==> src/rtl/accel_req_buffer.sv <==
// accel_req_buffer: elastic request FIFO between a dispatcher and Ara with an outstanding-instruction limiter.
// Optional perf counters enabled by defining ACCEL_REQ_BUF_PERF_EN.
package accel_req_buffer_pkg;
   typedef struct packed {
      logic        req_valid;
      logic        resp_ready;
      logic [31:0] insn;
      logic [63:0] rs1;
      logic [63:0] rs2;
      logic [2:0]  frm;
   } accelerator_req_t;
   typedef struct packed {
      logic        req_ready;
      logic        resp_valid;
      logic [63:0] result;
      logic        error;
   } accelerator_resp_t;
endpackage

module accel_req_buffer
   import accel_req_buffer_pkg::*;
#(
   parameter int DEPTH           = 4,
   parameter int MAX_OUTSTANDING = 8
) (
   input  logic                                   clk_i,
   input  logic                                   rst_i,
   input  accelerator_req_t                       acc_req_i,
   output accelerator_resp_t                      acc_resp_o,
   output accelerator_req_t                       acc_req_o,
   input  accelerator_resp_t                      acc_resp_i,
   output logic [$clog2(MAX_OUTSTANDING+1)-1:0]   outstanding_o,
   output logic                                   idle_o,
   output logic                                   error_o,
   output logic [31:0]                            perf_issued_o,
   output logic [31:0]                            perf_stall_o
);
   localparam int AW = $clog2(DEPTH);
   localparam int CW = AW + 1;
   localparam int OW = $clog2(MAX_OUTSTANDING + 1);

   accelerator_req_t r_mem [DEPTH];
   logic [AW-1:0]    r_wptr, r_rptr;
   logic [CW-1:0]    r_count;
   logic [OW-1:0]    r_out;
   logic             r_err;
   logic             w_full, w_empty, w_ready, w_valid, w_push, w_pop, w_resp;
   accelerator_req_t w_wdata;

   assign w_full  = r_count == CW'(DEPTH);
   assign w_empty = r_count == '0;
   assign w_ready = !w_full && !rst_i;
   assign w_valid = !w_empty && (r_out < OW'(MAX_OUTSTANDING)) && !rst_i;
   assign w_push  = acc_req_i.req_valid && w_ready;
   assign w_pop   = w_valid && acc_resp_i.req_ready;
   assign w_resp  = acc_resp_i.resp_valid && acc_req_i.resp_ready;

   always_comb begin
      w_wdata                = acc_req_i;
      w_wdata.req_valid      = 1'b0;
      w_wdata.resp_ready     = 1'b0;
      acc_req_o              = r_mem[r_rptr];
      acc_req_o.req_valid    = w_valid;
      acc_req_o.resp_ready   = acc_req_i.resp_ready;
      acc_resp_o             = acc_resp_i;
      acc_resp_o.req_ready   = w_ready;
   end

   always_ff @(posedge clk_i)
      if (w_push) r_mem[r_wptr] <= w_wdata;

   always_ff @(posedge clk_i) begin
      if (rst_i) begin
         r_wptr  <= '0;
         r_rptr  <= '0;
         r_count <= '0;
         r_out   <= '0;
         r_err   <= 1'b0;
      end else begin
         if (w_push) r_wptr <= r_wptr + 1'b1;
         if (w_pop) r_rptr <= r_rptr + 1'b1;
         r_count <= r_count + CW'(w_push) - CW'(w_pop);
         // a response with nothing outstanding is a protocol error, not an underflow
         if (w_pop && !w_resp) r_out <= r_out + 1'b1;
         else if (w_resp && !w_pop) begin
            if (r_out == '0) r_err <= 1'b1;
            else r_out <= r_out - 1'b1;
         end
      end
   end

   assign outstanding_o = r_out;
   assign idle_o        = w_empty && (r_out == '0);
   assign error_o       = r_err;

`ifdef ACCEL_REQ_BUF_PERF_EN
   logic [31:0] r_perf_issued, r_perf_stall;
   always_ff @(posedge clk_i) begin
      if (rst_i) begin
         r_perf_issued <= '0;
         r_perf_stall  <= '0;
      end else begin
         r_perf_issued <= r_perf_issued + 32'(w_pop);
         r_perf_stall  <= r_perf_stall + 32'(w_valid && !acc_resp_i.req_ready);
      end
   end
   assign perf_issued_o = r_perf_issued;
   assign perf_stall_o  = r_perf_stall;
`else
   assign perf_issued_o = '0;
   assign perf_stall_o  = '0;
`endif
endmodule

==> config.mk <==
export PLATFORM = asap7
export DESIGN_NAME = accel_req_buffer
export DESIGN_NICKNAME = d
export VERILOG_FILES = /design/src/rtl/accel_req_buffer.sv
export SDC_FILE = /design/constraint.sdc
export NUM_CORES = 1
export LEC_CHECK = 0
export BUFFER_PORTS_ARGS = -buffer_cell BUFx2_ASAP7_75t_R
export CORE_AREA = 1 1 39.5 39.7
export CORNER = TC
export CTS_CLUSTER_DIAMETER = 15
export DETAILED_ROUTE_END_ITERATION = 6
export DIE_AREA = 0 0 40.5 40.7
export PLACE_DENSITY = 0.47
export SYNTH_ARGS = -nofsm -noshare
export SYNTH_HDL_FRONTEND = slang
export SYNTH_SLANG_ARGS = --single-unit
==> constraint.sdc <==
# times in ps, capacitances in fF
create_clock -name clk_i -period 710 [get_ports clk_i]
set_input_delay 35.5 -clock clk_i [delete_from_list [all_inputs] [get_ports clk_i]]
set_output_delay 35.5 -clock clk_i [all_outputs]
set_load 5 [all_outputs]
== Word level (Yosys, flattened, before mapping) ==
Memories as Yosys holds them, arrays and structs flattened. A register that Yosys moved wholly into a read port is not among the register bits.
Cells that the tools add are included.

* Output and inout port bits: 302
* Bits in registers: 12
* Memories kept: 1
* Bits in writable memories: 652

{| class="wikitable"
|+ Memories
! name !! depth !! bits a word !! read ports !! clocked after memory_dff !! write ports !! RTL line !! source
|-
| r_mem || 4 || 163 || 1 || 1 || 1 || 42 || <nowiki>accelerator_req_t r_mem [DEPTH];</nowiki>
|}

* Order comparisons: 1
* Equality and inequality tests: 2
* Muxes and demuxes: 7
* $add $sub $neg: 6
* Reductions and logical operators: 19
* Bitwise logic cells: 1

{| class="wikitable"
|+ Operator list
! operator !! count
|-
| 4-bit 2-to-1 mux || 3
|-
| 1-bit logical AND || 9
|-
| 1-bit zero test || 5
|-
| 2-bit by 1-bit adder with 2-bit output (second input constant) || 2
|-
| 4-bit by 1-bit adder with 4-bit output (second input constant) || 1
|-
| 4-bit zero test || 1
|-
| 4-bit less-than comparator (second input constant) || 1
|-
| 2-bit 2-to-1 mux || 2
|-
| 4-bit by 1-bit subtractor with 4-bit output (second input constant) || 1
|-
| 3-bit by 1-bit adder with 3-bit output || 1
|-
| 3-bit == test (second input constant) || 1
|-
| 3-bit zero test || 1
|-
| 3-bit AND reduction || 1
|-
| 3-bit by 1-bit subtractor with 3-bit output || 1
|-
| 1-bit 2-to-1 mux || 2
|-
| 2-bit != test (second input constant) || 1
|-
| 2-bit AND reduction || 1
|-
| 2-bit nonzero test || 1
|-
| 1-bit NOT || 1
|}

== Logic depth before layout (Yosys ltp) ==
Gate-level depths: netlist (run 1).

* Depth after elaboration: 9
* Gate-level depth with buffers: 9
* Depth with buffers taken out: 8

== Least setup slack after synthesis (run 1) ==
OpenSTA, ideal clock, no wires.

* Path kind: flip-flop to flip-flop
* Start point: reg r_out[3], in the netlist outstanding_o[3]
* End point: reg r_count[2]
* Arrival: 328.7 ps
* Setup slack: 361.1 ps
* Cell stages (with the launch flop): 10
* Period minus slack after synthesis: 348.9 ps
* Data required time: 689.9 ps
* Library setup time: 20.1 ps
* Cell sequence: DFFHQNx1 -> INVx1 -> OR4x1 -> BUFx2 -> XOR2x2 -> OR2x2 -> FAx1 -> XNOR2x2 -> XNOR2x2 -> NOR2x1

* Longest elaborated chain between the ends: 5

{| class="wikitable"
|+ Ends and longest elaborated chain
! what !! RTL line !! source
|-
| from (decl) || 45 || <nowiki>logic [OW-1:0] r_out;</nowiki>
|-
| from (signal assigned) || 84 || <nowiki>if (w_pop && !w_resp) r_out <= r_out + 1'b1;</nowiki>
|-
| from (signal assigned) || 87 || <nowiki>else r_out <= r_out - 1'b1;</nowiki>
|-
| 4-bit less-than comparator || 53 || <nowiki>assign w_valid = !w_empty && (r_out < OW'(MAX_OUTSTANDING)) && !rst_i;</nowiki>
|-
| 1-bit logical AND (2 in a row) || 53 ||
|-
| 1-bit logical AND || 55 || <nowiki>assign w_pop = w_valid && acc_resp_i.req_ready;</nowiki>
|-
| 3-bit by 1-bit subtractor with 3-bit output || 82 || <nowiki>r_count <= r_count + CW'(w_push) - CW'(w_pop);</nowiki>
|-
| to (signal assigned) || 82 ||
|-
| to (decl) || 44 || <nowiki>logic [CW-1:0] r_count;</nowiki>
|}

No other way between the ends.
A chain may end at the register's enable or synchronous reset.

==> flow_summary.json, run 1 <==
{
  "status": "complete, no violations",
  "power_uw": 5087,
  "finClkSkew_ps": 9.139,
  "synthArstFlopShare_pct": 0,
  "postCtsSetupBuffers": 0,
  "wl_per_cell_um": 2.121,
  "clk_pin_slew_ps": 23,
  "drive_gt1_share_pct": 34.95,
  "hp-class": "in -> reg",
  "layout.cells.non_filler": 4793,
  "cp_top_family": "buffers and inverters",
  "maxCapViolCount": 0,
  "ys.flop_type": "DFFHQNx1",
  "post-route-period-util_pct": 76.75,
  "cts.sinks": 666,
  "timing.final.hold_violations": 0,
  "fin_worst_hold_slack_ps": 7.119,
  "slowest_stage": "DFFHQNx3",
  "port_buffers": 341,
  "hold_path_end": "r_mem[3][43]",
  "clkLatencyLatePin_ps": 99,
  "start_util_pct": 29.65,
  "design_area_um2": 520.9,
  "cp_cell_sequence": "INVx4, BUFx3, OA211x2, AO21x1, BUFx2",
  "r2r_slack_ps": 264,
  "dr.first_iter.drc_count": 659,
  "dr_wl_m3_mm": 4.724,
  "synth_largest_area_cell": "DFFHQNx1",
  "post-route-drc-count": 0,
  "cts_tree": "built",
  "clk_path_buf_depth": 3,
  "drt-m2-wl_mm": 4.541,
  "cts-hold-fix-buffers": 724,
  "finalSetupViolations": 0,
  "reg2reg_depth": 7,
  "ys_warn_count": 1,
  "place.gp.congestion": 0.5296,
  "synthCells": 3570,
  "via_per_inst": 6.471,
  "postSynthRegisterBits": 666,
  "total_leakage_power_uw": 0.4527,
  "nets": 4641,
  "holdCritStartpoint": "acc_req_i[43]",
  "maxSlewHeadroom_pct": 23.37,
  "grt_pass1_vias": 29730,
  "dp_cells": 3995,
  "cp_slowest_stage_delay_ps": 118,
  "ys_seq_area_share_pct": 44.12,
  "worst_pin_slew_ps": 245.2,
  "synth_area_um2": 440.1,
  "power_density_mw_per_mm2": 9767,
  "die_height_um": 40.70,
  "multiInputGateArea_um2": 196.9,
  "htreeDepth": 2,
  "path_buf_inv": 3,
  "overflow": 0,
  "routed_wl_mm": 10.17,
  "avgSynthCellArea_um2": 0.1233,
  "whs_path_depth": 5,
  "num_rows": 143,
  "crit_path_start_kind": "register",
  "yosysMostFrequentCell": "AO21x1",
  "dr.pass1.iters": 4,
  "fmax_mhz": 1835,
  "hpwl_mm": 6.150,
  "crit_path_end_kind": "primary output",
  "yosys-top-cells-area": "DFFHQNx1, AO21x1, NOR2x1, BUFx2, OA211x2",
  "yosysUniqueCellTypes": 31,
  "num_antenna_cells": 0,
  "finalSetupTns_ps": 0,
  "rsz0062_at_grt": "false",
  "path_class": "reg -> out",
  "worstPathRequired_ps": 675,
  "cts_resized": 0,
  "final.fill_count": 7442,
  "cts_buffers": 43,
  "reg2reg_to": "r_mem[2][103]",
  "grt_use_total_pct": 7.283,
  "synth_common_cells": "AO21x1, DFFHQNx1, NOR2x1",
  "dpl_cell_area_um2": 449.9,
  "yosysTopAreaCellShare_pct": 44.12,
  "antenna_left": 0,
  "fp.dieArea_mm2": 0.001648,
  "root_buffer": "BUFx8",
  "wl_m4_um": 532,
  "syn_to_final_growth_pct": 18.34,
  "seq_area_um2": 194.3,
  "io_pins": 536,
  "grt_max_degree": 101,
  "core-area_mm2": 0.001484,
  "period_needed_ps": 544.9,
  "finalMaxSlewViolations": 0,
  "vdd_drop_max_v": 0.003132,
  "crit_fanout": 55,
  "dieWidth_um": 40.50,
  "route.vias.total": 31020,
  "grt_pass1_wl_mm": 15.63,
  "timing.rr.start": "r_count[0]",
  "arrival_ps": 509
}
==> cell type report <==
| type | instances | area share [%] |
|---|---|---|
| flip-flops and latches | 666 | 37.30 |
| clock buffers | 66 | 3.144 |
| clock inverters | 8 | 0.3415 |
| multi-input cells | 2177 | 37.80 |
| tie cells | 64 | 0.5375 |
| repair buffers | 1117 | 16.04 |
| well taps | 358 | 2.004 |
| inverters | 337 | 2.841 |
==> logic make-up after synthesis <==
| kind of cell | count (synthesis) | synth area share, % |
|---|---|---|
| adders and majority gates | 1 | 0.04638 |
| DFF | 666 | 44.12 |
| xor gates and xnor gates | 9 | 0.3279 |
| AOI/OAI and AO/OA | 1154 | 24.10 |
| buffers and inverters | 726 | 11.14 |
| other | 1 | 0.009938 |
| and+or+nand+nor | 1013 | 20.26 |
==> stage by stage <==
step / worst slack (ps) / util (%)
final: 165.1 / 35.09
after global routing: 125.6 / 35.09
after CTS: 152.3 / 35.09
after detailed placement: 265.9 / 30.31
after global placement: 267.9 / 30.31
after floorplan: 361.1 / -
==> report_power, final <==
group          total [uW]  internal, uW  switching, uW
registers            2230          1920            307
logic                1960          1030            927
clock network         901           483            418
==> sequential cells by signal (all words and copies together), names as in the netlist, named ones only <==
| name | cells |
|---|---|
| r_rptr | 2 |
| r_wptr | 2 |
| r_count | 3 |
| error_o | 1 |
| outstanding_o | 4 |
| r_mem | 652 |
==> layer usage <==
layer | GRT usage [%] | part of all wire [%] | vias to the layer above
M2 | 17.49 | 45 | 16610
M3 | 14.65 | 46 | 1029
M6 | 0.08921 | 0.12 | 0
M1 | - | - | 12960
M4 | 1.553 | 5.2 | 382
M5 | 1.699 | 3.5 | 38
M7 | 0 | 0 | -
==> layout by cell type, fill, tap and decap left out, drive strengths merged <==
cell type and count:
BUF 1183, AO21 979, DFFHQN 666, NOR2 655, INV 341, AND2 171, NAND2 166, OA211 164
TIELO 64, AND3 8, XNOR2 6, OA21 5, CKINVDC 4, XOR2 3, AND5 3, OAI21 3
OR2 2, AND4 2, NOR3 2, AOI21 2, NAND3 2, OR4 1, AOI22 1, OR3 1
FA 1
==> worst max path at each step <==
| stage | cells after the start | start | slack [ps] | endpoint |
|---|---|---|---|---|
| after global routing | 5 | register | 126 | acc_req_o[47] |
| after global placement | 5 | register | 268 | acc_req_o[47] |
| after floorplan | 9 | outstanding_o[3] | 361 | r_count[2] |
| final | 5 | register | 165 | acc_req_o[47] |
| after detailed placement | 5 | register | 266 | acc_req_o[47] |
| after CTS | 5 | register | 152 | acc_req_o[47] |
==> worst min-delay path, delay by kind of cell <==
family	cells	cell delay (ps)
compound gates	1	21
buf+inv	4	71
No activity file was read; power rests on OpenSTA's default activity.
==> run 2: changes to the inputs <==
- ABC_AREA: unset -> 1
- CORE_AREA: 1 1 39.5 39.7 -> 1 1 39 39.2
- DIE_AREA: 0 0 40.5 40.7 -> 0 0 40 40.2
- clock period: 710 -> 520 ps (I/O delays scaled with it)
==> flow_summary.json, run 2 <==
{
  "fp.dieArea_mm2": 0.001608,
  "htreeDepth": 2,
  "wl_per_cell_um": 2.268,
  "grt_pass1_vias": 29320,
  "ys.flop_type": "DFFHQNx1",
  "wl_m4_um": 546,
  "cp_slowest_stage_delay_ps": 85,
  "core-area_mm2": 0.001445,
  "synthSimpleGateAreaFrac_pct": 17.57,
  "grt_pass1_wl_mm": 15.87,
  "yosysTopAreaCellShare_pct": 45.19,
  "via_per_inst": 6.784,
  "cts_resized": 0,
  "num_antenna_cells": 0,
  "fmax_mhz": 1909,
  "timing.final.hold_violations": 0,
  "maxCapViolCount": 0,
  "vdd_drop_max_v": 0.006571,
  "path_buf_inv": 3,
  "grt_use_total_pct": 7.531,
  "num_rows": 141,
  "dr_wl_m3_mm": 4.871,
  "highest_layer": "M6",
  "yosys-top-cells-area": "DFFHQNx1, NAND2x1, OA21x2, AO21x1, BUFx2",
  "place.gp.congestion": 0.5245,
  "post-route-util_pct": 36.20,
  "die_height_um": 40.20,
  "total_leakage_power_uw": 0.4876,
  "synth_xor_area_share_pct": 0.1493,
  "synth_largest_area_cell": "DFFHQNx1",
  "yosysMostFrequentCell": "NAND2x1",
  "synth_common_cells": "NAND2x1, DFFHQNx1, OA21x2",
  "route.vias.total": 31170,
  "dpl_cell_area_um2": 444.9,
  "io_pins": 536,
  "reg2reg_to": "r_mem[3][77]",
  "drt-m2-wl_mm": 4.660,
  "grt_max_degree": 171,
  "status": "complete, but fails checks",
  "crit_path_start_kind": "register",
  "maxSlewHeadroom_pct": 20.46,
  "worst_pin_slew_ps": 254.5,
  "post-route-drc-count": 0,
  "violations": "setup timing",
  "ys_seq_area_share_pct": 45.19,
  "postSynthRegisterBits": 666,
  "finClkSkew_ps": 16.91,
  "synthCells": 3261,
  "cp_cell_sequence": "BUFx10, BUFx16f, AO21x1, AO21x1, NAND2x1, BUFx2",
  "synthArstFlopShare_pct": 0,
  "crit_top_cell": "AO21x1",
  "hp-class": "in -> reg",
  "syn_to_final_growth_pct": 21.75,
  "ys_warn_count": 1,
  "top_register": "r_mem",
  "antenna_left": 0,
  "clk_path_buf_depth": 3,
  "port_buffers": 341,
  "final_common_cell": "BUFx2",
  "finalMaxSlewViolations": 0,
  "largest_reg_flops": 652,
  "dieWidth_um": 40,
  "cp_top_family": "buffers and inverters",
  "synth_adder_area_share_pct": 0.1086,
  "path_class": "reg -> out",
  "crit_fanout": 83,
  "hpwl_mm": 6.353,
  "cts_tree": "built",
  "period_needed_ps": 524.0,
  "routed_wl_mm": 10.42,
  "reg2reg_depth": 8,
  "clkLatencyLatePin_ps": 105,
  "finalSetupViolations": 3,
  "worstPathRequired_ps": 494,
  "clk_pin_slew_ps": 18,
  "synth_comb_area_leader": "compound AO/OA/AOI/OAI gates",
  "cts_buffers": 41,
  "arrival_ps": 498,
  "slowest_stage": "DFFHQNx3",
  "root_buffer": "BUFx8",
  "power_density_mw_per_mm2": 12820,
  "final_cell_mix": "BUFx2, NAND2x1, DFFHQNx1, OA21x2, AO21x1",
  "r2r_slack_ps": 107,
  "dr.first_iter.drc_count": 378,
  "finalSetupTns_ps": -6.443,
  "avgSynthCellArea_um2": 0.1318,
  "rsz0062_at_grt": "false",
  "cts.sinks": 666,
  "synth_area_um2": 429.7,
  "crit_path_end_kind": "primary output",
  "overflow": 0,
  "design_area_um2": 523.2,
  "start_util_pct": 29.73,
  "nets": 4448,
  "fin_ws_ps": -3.960,
  "dr.pass1.iters": 4,
  "crit_cells": 6,
  "drive_gt1_share_pct": 46.78,
  "synth-compound-area-share_pct": 29.29,
  "post-route-period-util_pct": 100.8,
  "crit_end": "acc_req_o[118]",
  "yosysUniqueCellTypes": 29,
  "timing.rr.start": "r_count[0]"
}
## run 2: cell count changes after synthesis, moves of 15 or more
cell,before,now
NAND2x1,166,827
OA21x2,5,657
NOR2x1,655,9
AO21x1,976,655
INVx1,336,17
AND2x2,171,4
OA211x2,164,0
BUFx3,45,71
BUFx6f,38,23
## run 2: metrics by stage
stage	power [uW]	hold slack, ps	instances	setup slack [ps]
floorplan	4891	23.21	3324	223.9
global placement	5294	52.10	3715	136.7
detailed placement	5290	52.10	3715	134.7
CTS	6730	-50.42	4545	18.80
global route	6933	0.1089	4594	4.480
finish	6707	7.578	4594	-3.960
## run 2: kinds of logic (layout without fill, tap and decap cells)
| group | Yosys count | in the layout |
|---|---|---|
| compound gates | 1325 | 1325 |
| simple gates | 856 | 856 |
| flops | 666 | 666 |
| buf+inv | 406 | 1323 |
| xor+xnor | 4 | 4 |
| fa+ha+maj | 3 | 3 |
| other cells | 1 | 64 |
## run 2: routing by layer
layer / up-vias / track usage (%)
M3: 998 / 14.96
M4: 388 / 1.685
M7: - / 0
M6: 0 / 0.04550
M2: 17180 / 18.45
M5: 20 / 1.583
M1: 12580 / -
## run 2: worst register-to-register path, stage delays in order, from the launching register on
cell      delay, ps
DFFHQNx1         69
NAND2x1          19
OA21x2           34
NAND2x2          22
NOR2x2           19
NAND2x2          70
BUFx10           73
OA21x2           69
BUFx2            18
## run 2: worst min path at each step
| stage | slack [ps] | from | end | cells past startpoint |
|---|---|---|---|---|
| CTS | -50 | acc_req_i[106] | r_mem[3][106] | 2 |
| global route | 0.1 | acc_req_i[43] | r_mem[0][43] | 5 |
| global placement | 52 | acc_resp_i[12] | acc_resp_o[12] | 0 |
| finish | 8 | acc_req_i[110] | r_mem[0][110] | 5 |
| floorplan | 23 | rst_i | r_count[2] | 1 |
| detailed placement | 52 | acc_resp_i[12] | acc_resp_o[12] | 0 |
## run 2: where the power goes
part	switching, uW	total, uW	internal [uW]
combinational	1190	2600	1410
clock	578	1250	676
sequential	360	2850	2490
## run 2: repair_timing
action | CTS | global route
endpoints found under the setup margin | 0 | 40
hold buffers | 759 | 44
setup buffers | 0 | 0
endpoints found under the hold margin | 666 | 52
## run 2: final cells by class
cell class / count / area (um^2)
Clock buffer: 59 / 16.34
Clock inverter: 12 / 1.473
Fill cell: 7017 / 922.0
Inverter: 19 / 0.9623
Multi-Input combinational cell: 2188 / 202.5
Sequential cell: 666 / 194.3
Tap cell: 353 / 10.29
Tie cell: 64 / 2.799
Timing Repair Buffer: 1233 / 94.57
